## src/rtl/sap_ctrl_pkg.sv

```systemverilog
// Shared types for the SAP control sequencer: opcodes, FSM states, control word.
// Pure declarations; no timing of its own.
package sap_ctrl_pkg;

  localparam logic [3:0] OP_NOP = 4'h0;
  localparam logic [3:0] OP_LDA = 4'h1;
  localparam logic [3:0] OP_LDB = 4'h2;
  localparam logic [3:0] OP_ADD = 4'h3;
  localparam logic [3:0] OP_SUB = 4'h4;
  localparam logic [3:0] OP_OUT = 4'h5;
  localparam logic [3:0] OP_CMP = 4'h6;
  localparam logic [3:0] OP_HLT = 4'hF;

  typedef enum logic [1:0] {
    ST_IDLE = 2'd0,
    ST_T1   = 2'd1,
    ST_T2   = 2'd2,
    ST_HALT = 2'd3
  } state_e;

  typedef struct packed {
    logic       la_n;
    logic       lb_n;
    logic       ea;
    logic       eu;
    logic       sub;
    logic       out_sel;
    logic       out_strobe;
    logic [7:0] data_out;
  } ctrl_word_t;

  localparam ctrl_word_t CTRL_DEFAULT = '{
    la_n:       1'b1,
    lb_n:       1'b1,
    ea:         1'b0,
    eu:         1'b0,
    sub:        1'b0,
    out_sel:    1'b0,
    out_strobe: 1'b0,
    data_out:   8'h00
  };

  // Opcodes that need a T2 slot: loads (bus transfer) and ALU ops (flag sampling).
  function automatic logic needs_t2(input logic [3:0] op);
    return (op == OP_LDA) || (op == OP_LDB) || (op == OP_ADD) ||
           (op == OP_SUB) || (op == OP_CMP);
  endfunction

  function automatic logic is_alu_op(input logic [3:0] op);
    return (op == OP_ADD) || (op == OP_SUB) || (op == OP_CMP);
  endfunction

  function automatic logic is_illegal(input logic [3:0] op);
    return (op >= 4'h7) && (op <= 4'hE);
  endfunction

endpackage

```

## src/rtl/sap_ctrl_decode.sv

```systemverilog
// Combinational (state, opcode, operand) -> datapath control word; zero latency.
// No handshake of its own; driven purely by the sequencer's registered state.
module sap_ctrl_decode
  import sap_ctrl_pkg::*;
(
  input  state_e       state_i,
  input  logic [3:0]   opcode_i,
  input  logic [7:0]   operand_i,
  output ctrl_word_t   ctrl_o
);

  always_comb begin
    ctrl_o = CTRL_DEFAULT;
    case (state_i)
      ST_T1: begin
        case (opcode_i)
          // Immediate goes out a cycle early: the datapath registers its data input.
          OP_LDA, OP_LDB: ctrl_o.data_out = operand_i;
          OP_ADD: begin
            ctrl_o.eu   = 1'b1;
            ctrl_o.la_n = 1'b0;
          end
          OP_SUB: begin
            ctrl_o.eu   = 1'b1;
            ctrl_o.sub  = 1'b1;
            ctrl_o.la_n = 1'b0;
          end
          OP_CMP: begin
            ctrl_o.eu  = 1'b1;
            ctrl_o.sub = 1'b1;
          end
          OP_OUT: begin
            ctrl_o.ea         = 1'b1;
            ctrl_o.out_sel    = 1'b1;
            ctrl_o.out_strobe = 1'b1;
          end
          default: ctrl_o = CTRL_DEFAULT;
        endcase
      end
      ST_T2: begin
        case (opcode_i)
          OP_LDA: begin
            ctrl_o.data_out = operand_i;
            ctrl_o.la_n     = 1'b0;
          end
          OP_LDB: begin
            ctrl_o.data_out = operand_i;
            ctrl_o.lb_n     = 1'b0;
          end
          default: ctrl_o = CTRL_DEFAULT;
        endcase
      end
      default: ctrl_o = CTRL_DEFAULT;
    endcase
  end

endmodule

```

## src/rtl/sap_ctrl_sequencer.sv

```systemverilog
// Expands 12-bit instructions into per-T-state control words; 1-2 cycles per instruction.
// instr_ready only in IDLE; HLT parks in HALT (ready low) until synchronous reset.
module sap_ctrl_sequencer
  import sap_ctrl_pkg::*;
(
  input  logic        clk,
  input  logic        rst_n,
  input  logic [11:0] instr,
  input  logic        instr_valid,
  output logic        instr_ready,
  input  logic        cf_in,
  input  logic        zf_in,
  output logic [7:0]  data_out,
  output logic        la_n,
  output logic        lb_n,
  output logic        ea,
  output logic        eu,
  output logic        sub,
  output logic        out_sel,
  output logic        out_strobe,
  output logic        cf_q,
  output logic        zf_q,
  output logic        busy,
  output logic        halted,
  output logic        err,
  output logic [7:0]  retired
);

  state_e      state_q, state_d;
  logic [11:0] ir_q, ir_d;
  logic        cf_flag_q, zf_flag_q;
  logic        err_q;
  logic [7:0]  retired_q;
  logic        retire;
  logic        err_set;
  logic        flag_cap;
  logic [3:0]  opcode;
  ctrl_word_t  ctrl;

  assign opcode = ir_q[11:8];

  always_comb begin
    state_d  = state_q;
    ir_d     = ir_q;
    retire   = 1'b0;
    err_set  = 1'b0;
    flag_cap = 1'b0;
    case (state_q)
      ST_IDLE: begin
        if (instr_valid) begin
          state_d = ST_T1;
          ir_d    = instr;
        end
      end
      ST_T1: begin
        err_set = is_illegal(opcode);
        if (opcode == OP_HLT) begin
          state_d = ST_HALT;
          retire  = 1'b1;
        end else if (needs_t2(opcode)) begin
          state_d = ST_T2;
        end else begin
          state_d = ST_IDLE;
          retire  = 1'b1;
        end
      end
      ST_T2: begin
        // Flags were registered by the datapath on the edge ending the eu cycle.
        flag_cap = is_alu_op(opcode);
        state_d  = ST_IDLE;
        retire   = 1'b1;
      end
      ST_HALT: state_d = ST_HALT;
      default: state_d = ST_IDLE;
    endcase
  end

  always_ff @(posedge clk) begin
    if (!rst_n) begin
      state_q   <= ST_IDLE;
      ir_q      <= 12'h000;
      cf_flag_q <= 1'b0;
      zf_flag_q <= 1'b0;
      err_q     <= 1'b0;
      retired_q <= 8'h00;
    end else begin
      state_q <= state_d;
      ir_q    <= ir_d;
      if (flag_cap) begin
        cf_flag_q <= cf_in;
        zf_flag_q <= zf_in;
      end
      if (err_set) err_q <= 1'b1;
      if (retire) retired_q <= retired_q + 8'd1;
    end
  end

  sap_ctrl_decode u_decode (
    .state_i   (state_q),
    .opcode_i  (opcode),
    .operand_i (ir_q[7:0]),
    .ctrl_o    (ctrl)
  );

  assign la_n        = ctrl.la_n;
  assign lb_n        = ctrl.lb_n;
  assign ea          = ctrl.ea;
  assign eu          = ctrl.eu;
  assign sub         = ctrl.sub;
  assign out_sel     = ctrl.out_sel;
  assign out_strobe  = ctrl.out_strobe;
  assign data_out    = ctrl.data_out;

  assign instr_ready = (state_q == ST_IDLE);
  assign busy        = (state_q == ST_T1) || (state_q == ST_T2);
  assign halted      = (state_q == ST_HALT);
  assign cf_q        = cf_flag_q;
  assign zf_q        = zf_flag_q;
  assign err         = err_q;
  assign retired     = retired_q;

endmodule

```

## config.mk

```make
export PLATFORM = asap7
export DESIGN_NAME = sap_ctrl_sequencer
export DESIGN_NICKNAME = d
export VERILOG_FILES = /design/src/rtl/sap_ctrl_pkg.sv /design/src/rtl/sap_ctrl_decode.sv /design/src/rtl/sap_ctrl_sequencer.sv
export SDC_FILE = /design/constraint.sdc
export NUM_CORES = 1
export LEC_CHECK = 0
export BUFFER_PORTS_ARGS = -buffer_cell BUFx2_ASAP7_75t_R
export CAP_MARGIN = 10
export CORE_ASPECT_RATIO = 1.75
export CORE_MARGIN = 1.2
export CORE_UTILIZATION = 47
export CORNER = BC
export CTS_BUF_LIST = BUFx8_ASAP7_75t_R
export DETAILED_ROUTE_END_ITERATION = 8
export GPL_ROUTABILITY_DRIVEN = 0
export HOLD_SLACK_MARGIN = 2.0
export PLACE_DENSITY = 0.77
export REMOVE_ABC_BUFFERS = 1
export SLEW_MARGIN = 20
export SYNTH_ARGS = -nofsm -noshare
export SYNTH_HDL_FRONTEND = slang
export SYNTH_SLANG_ARGS = --single-unit
```

## constraint.sdc

```tcl
# times in ps, capacitances in fF
create_clock -name clk -period 170 [get_ports clk]
set_clock_uncertainty 10 [all_clocks]
set_input_delay 25.5 -clock clk [delete_from_list [all_inputs] [get_ports clk]]
set_output_delay 25.5 -clock clk [all_outputs]
set_load 5 [all_outputs]
```

**Word-level counts from Yosys, hierarchy flattened**

Cells that the tools add are included.

- Register bits after elaboration: 25
- Bits of input ports: 17

- Order comparisons: 2
- Reductions and logical operators: 14
- Equality and inequality tests: 11
- Add/sub/neg operators: 1
- Muxes and demuxes: 18

Operators with widths:

| operator | number |
|---|---|
| $pmux 15 s2 | 1 |
| $eq 4x3->1 const B | 3 |
| $mux 1 | 10 |
| $add 8x1->8 const B | 1 |
| $eq 4x2->1 const B | 2 |
| $mux 2 | 4 |
| $mux 8 | 1 |
| $pmux 2 s4 | 1 |
| $logic_or 1x1->1 | 7 |
| $reduce_or 2->1 | 3 |
| $eq 2x2->1 const B | 2 |
| $eq 4x1->1 const B | 1 |
| $eq 4x4->1 const B | 1 |
| $ge 4x3->1 const B | 1 |
| $le 4x4->1 const B | 1 |
| $reduce_or 3->1 | 1 |
| $eq 2x1->1 const B | 1 |
| $logic_not 2->1 | 1 |
| $ne 2x2->1 const B | 1 |
| $pmux 1 s2 | 1 |
| $reduce_and 2->1 | 1 |
| $logic_and 1x1->1 | 1 |

**Longest topological paths before layout**

- Depth after elaboration: 8
- Depth in mapped cells: 6

**Modules after synthesis**

Synthesis repeated with hierarchy kept, for this count alone.

- Cell total of the unflattened synthesis: 169
- Area total of the unflattened synthesis: 20.572 µm²

By module, submodules not included:

| module | sequential area each (µm²) | area each (µm²) | cells an instance | times used |
|---|---|---|---|---|
| sap_ctrl_sequencer | 7.290 | 17.860 | 139 | 1 |
| sap_ctrl_decode | 0.000 | 2.712 | 30 | 1 |

**Worst setup path after synthesis**

Ideal clock, no wire load.

- Path kind: register to output
- Start: register state_q[0]
- End: output port data_out[0]
- Setup slack: -17.9 ps
- Path buffers: 2
- Required time: 134.5 ps
- Stages on the path, launching flop included: 6
- Data arrival time: 152.4 ps
- Cells stage by stage: DFFHQNx1 > BUFx4f > NOR2x1 > OR5x1 > BUFx3 > NOR2x1

- Word-level cells in the longest chain between the ends: 2

Ends and longest elaborated chain:

| item | RTL line | RTL |
|---|---|---|
| start, declared | sap_ctrl_sequencer.sv:29 | `state_e state_q, state_d;` |
| start signal, assigned | sap_ctrl_sequencer.sv:87 | `state_q <= state_d;` |
| $eq 2x2->1 or $eq 2x1->1 (tied branches) | sap_ctrl_decode.sv:14 | `case (state_i)` |
| $pmux 15 s2 * | sap_ctrl_decode.sv:14 |  |
| end, declared | sap_ctrl_sequencer.sv:13 | `output logic [7:0] data_out,` |

Mark *: on every way between the ends. The rest lies on a longest branch, timed or not.

**Worst setup path after layout**

- Start: register state_q[0]
- End: output port data_out[1]

Same word-level chain as after synthesis.

==> reports/metrics.cfg <==
[min_path]
hold_class=input port to flop
hold_path_end=retired[7]
hp-start=rst_n
whs_path_depth=2

[clocking]
cts.path.max_buffers=2
clk_latency_ps=35
cts_buffers=3
cts_sinks=25
htree_levels=1
clockRootBuffer=BUFx8
cts_tree=done
cts.clk_slew.worst_paths_ps=13

[power]
power_uw=584
power_density_nw_per_um2=19400
ir_drop_v=0.00924
leakage_nw=21.9

[timing]
fin_ws_ps=-53.7
tightest_slew_ps=30.7
hold_viol=0
drv_slew=0
hold_slack_ps=6.27
finalCriticalPeriod_ps=224
fmax_mhz=4470
fin_crit_sh_pct=132
rsz0062_at_grt=true
setup_violations=40
tns_ps=-1119
timing.slew.headroom_pct=90.4

[cells_and_area]
finish.utilization_pct=78.0
ff_latch_area_sq_um=7.32
drive_gt1_share_pct=61.1
design_area_sq_um=30.0
fin_nets=262
multi_input_area_sq_um=10.2
fillers=156
area_growth_pct=57.4
diodes=0

[logic_synthesis]
synth_area_per_cell_sq_um=0.125
async_flop_share_pct=0
syn_inst=152
synth_most_common_cell=DFFHQNx1
ys_types=25
netlist_top_cells_count=DFFHQNx1 (25), INVx1 (20), OA211x2 (18)
ys.warnings.count=1
ys_seq_area_share_pct=38.2
ys_top_cells_by_area=DFFHQNx1 (38%), OA211x2 (11%), NAND2x1 (6.4%)
yosysTopAreaCell=DFFHQNx1
synth_seq_cells=25
synth_top_area_share_pct=38.2
ys.flop_type=DFFHQNx1
syn-cell-area_sq_um=19.1

[critical_path]
r2r-end=retired[5]
critPathArrivalTime_ps=188
crit_fanout=8
r2r_slack_ps=-30
critPathRequiredTime_ps=135
worstSetupPathType=flop to output port
timing.rr.start=ir_q[8]
end_kind=output port
worstRegToRegCells=8
worst_setup_path_start_kind=flop

[floorplan]
std_cell_rows=30
pin_count=46
die-area_sq_um=78.1
start_util_pct=49.5
die_w_um=7.22
core_region_area_sq_um=38.5
die_h_um=10.8

[route]
wl_um=506
drtAntennaViolNets=0
drt_iter0_markers=29
drc=0
viasPerCell=5.71
vias=1737
wire_per_inst_um=1.66
firstDrtPassIters=3

[grt]
first_global_vias=1827
grt_pass1_wl_um=807
grt_max_degree=14
grt-ovfl-total=0
grt_use_total_pct=8.11

[placement]
post-dp-hpwl_um=351
place_area_sq_um=25.6
port_buffers=45

[run_status]
outcome=complete, but fails checks
violations=negative setup slack

[run]
drv_cap=0

worst max-delay path by stage:
stage	startpoint	to	slack (ps)	cells past startpoint
final	state_q[0]	data_out[1]	-54	5
after global routing	state_q[0]	data_out[1]	-57	5
after CTS	state_q[1]	data_out[5]	-53	5
after detailed placement	state_q[1]	data_out[5]	-21	5
after global placement	state_q[1]	data_out[5]	-17	5
after floorplan	ir_q[8]	data_out[0]	-41	3
registers in the layout, summed over array words and instances (netlist names):
name     flops
retired      8
cf_q         1
state_q      2
err          1
zf_q         1
ir_q        12
per-layer routing:
layer	GRT usage, %	up-vias	wire length, um
M4	2.66	26	40
M2	13.7	913	154
M3	19.6	109	290
M5	2.84	0	21
M1	-	689	-
M6	0	0	0
M7	0	-	0
report_power, final:
group | internal [mW] | leakage, nW | switching, mW
clock | 0.0819 | 0.473 | 0.0715
sequential | 0.239 | 4.15 | 0.0115
combinational | 0.104 | 17.3 | 0.0762
cell usage in the layout, fill, tap and decap left out, drive strengths merged:
cell type	synthesis	layout
BUF	12	103
DFFHQN	25	25
INV	20	21
OA211	18	18
NAND2	14	14
NOR2	13	13
AO21	9	9
AND2	8	8
OA21	6	6
AND3	6	6
XNOR2	5	5
OR3	3	3
OR5	2	2
OAI21	2	2
OR4	2	2
NOR3	2	2
AOI21	2	2
AND4	2	2
AO32	1	1
logic make-up after synthesis:
family / count (synthesis) / share of synthesized area (%)
buffers and inverters: 32 / 10.5
flip-flops: 25 / 38.2
AND/OR/NAND/NOR: 52 / 25.6
AO/OA/AOI/OAI: 38 / 21.4
XOR/XNOR: 5 / 4.28
what timing repair did:
item | CTS | global route
hold endpoints to repair | 14 | 0
gates resized for setup | 43 | 14
pin swaps | 6 | 6
setup endpoints to repair | 37 | 42
setup buffers | 10 | 4
gates cloned | 2 | 0
hold buffers | 14 | 0
layout make-up:
type	count	area share, %
multi-input cells	95	34.0
flip-flops and latches	25	24.4
inverters	20	3.01
well taps	60	5.83
clock buffers	3	1.75
repair buffers	100	30.9
clock inverters	1	0.146
worst max-delay path, cell delays in order, from the launching register on:
cell      delay (ps)
DFFHQNx2          52
AND2x4            20
OR5x1             35
BUFx6f            18
NOR2x1             9
BUFx3             17
stage by stage:
step | setup WS, ps | instances
global placement | -16.7 | 272
floorplan | -41.1 | 140
global route | -57.4 | 304
detailed placement | -21.0 | 272
finish | -53.7 | 304
CTS | -53.3 | 301
(Power assumes the default switching activity.)
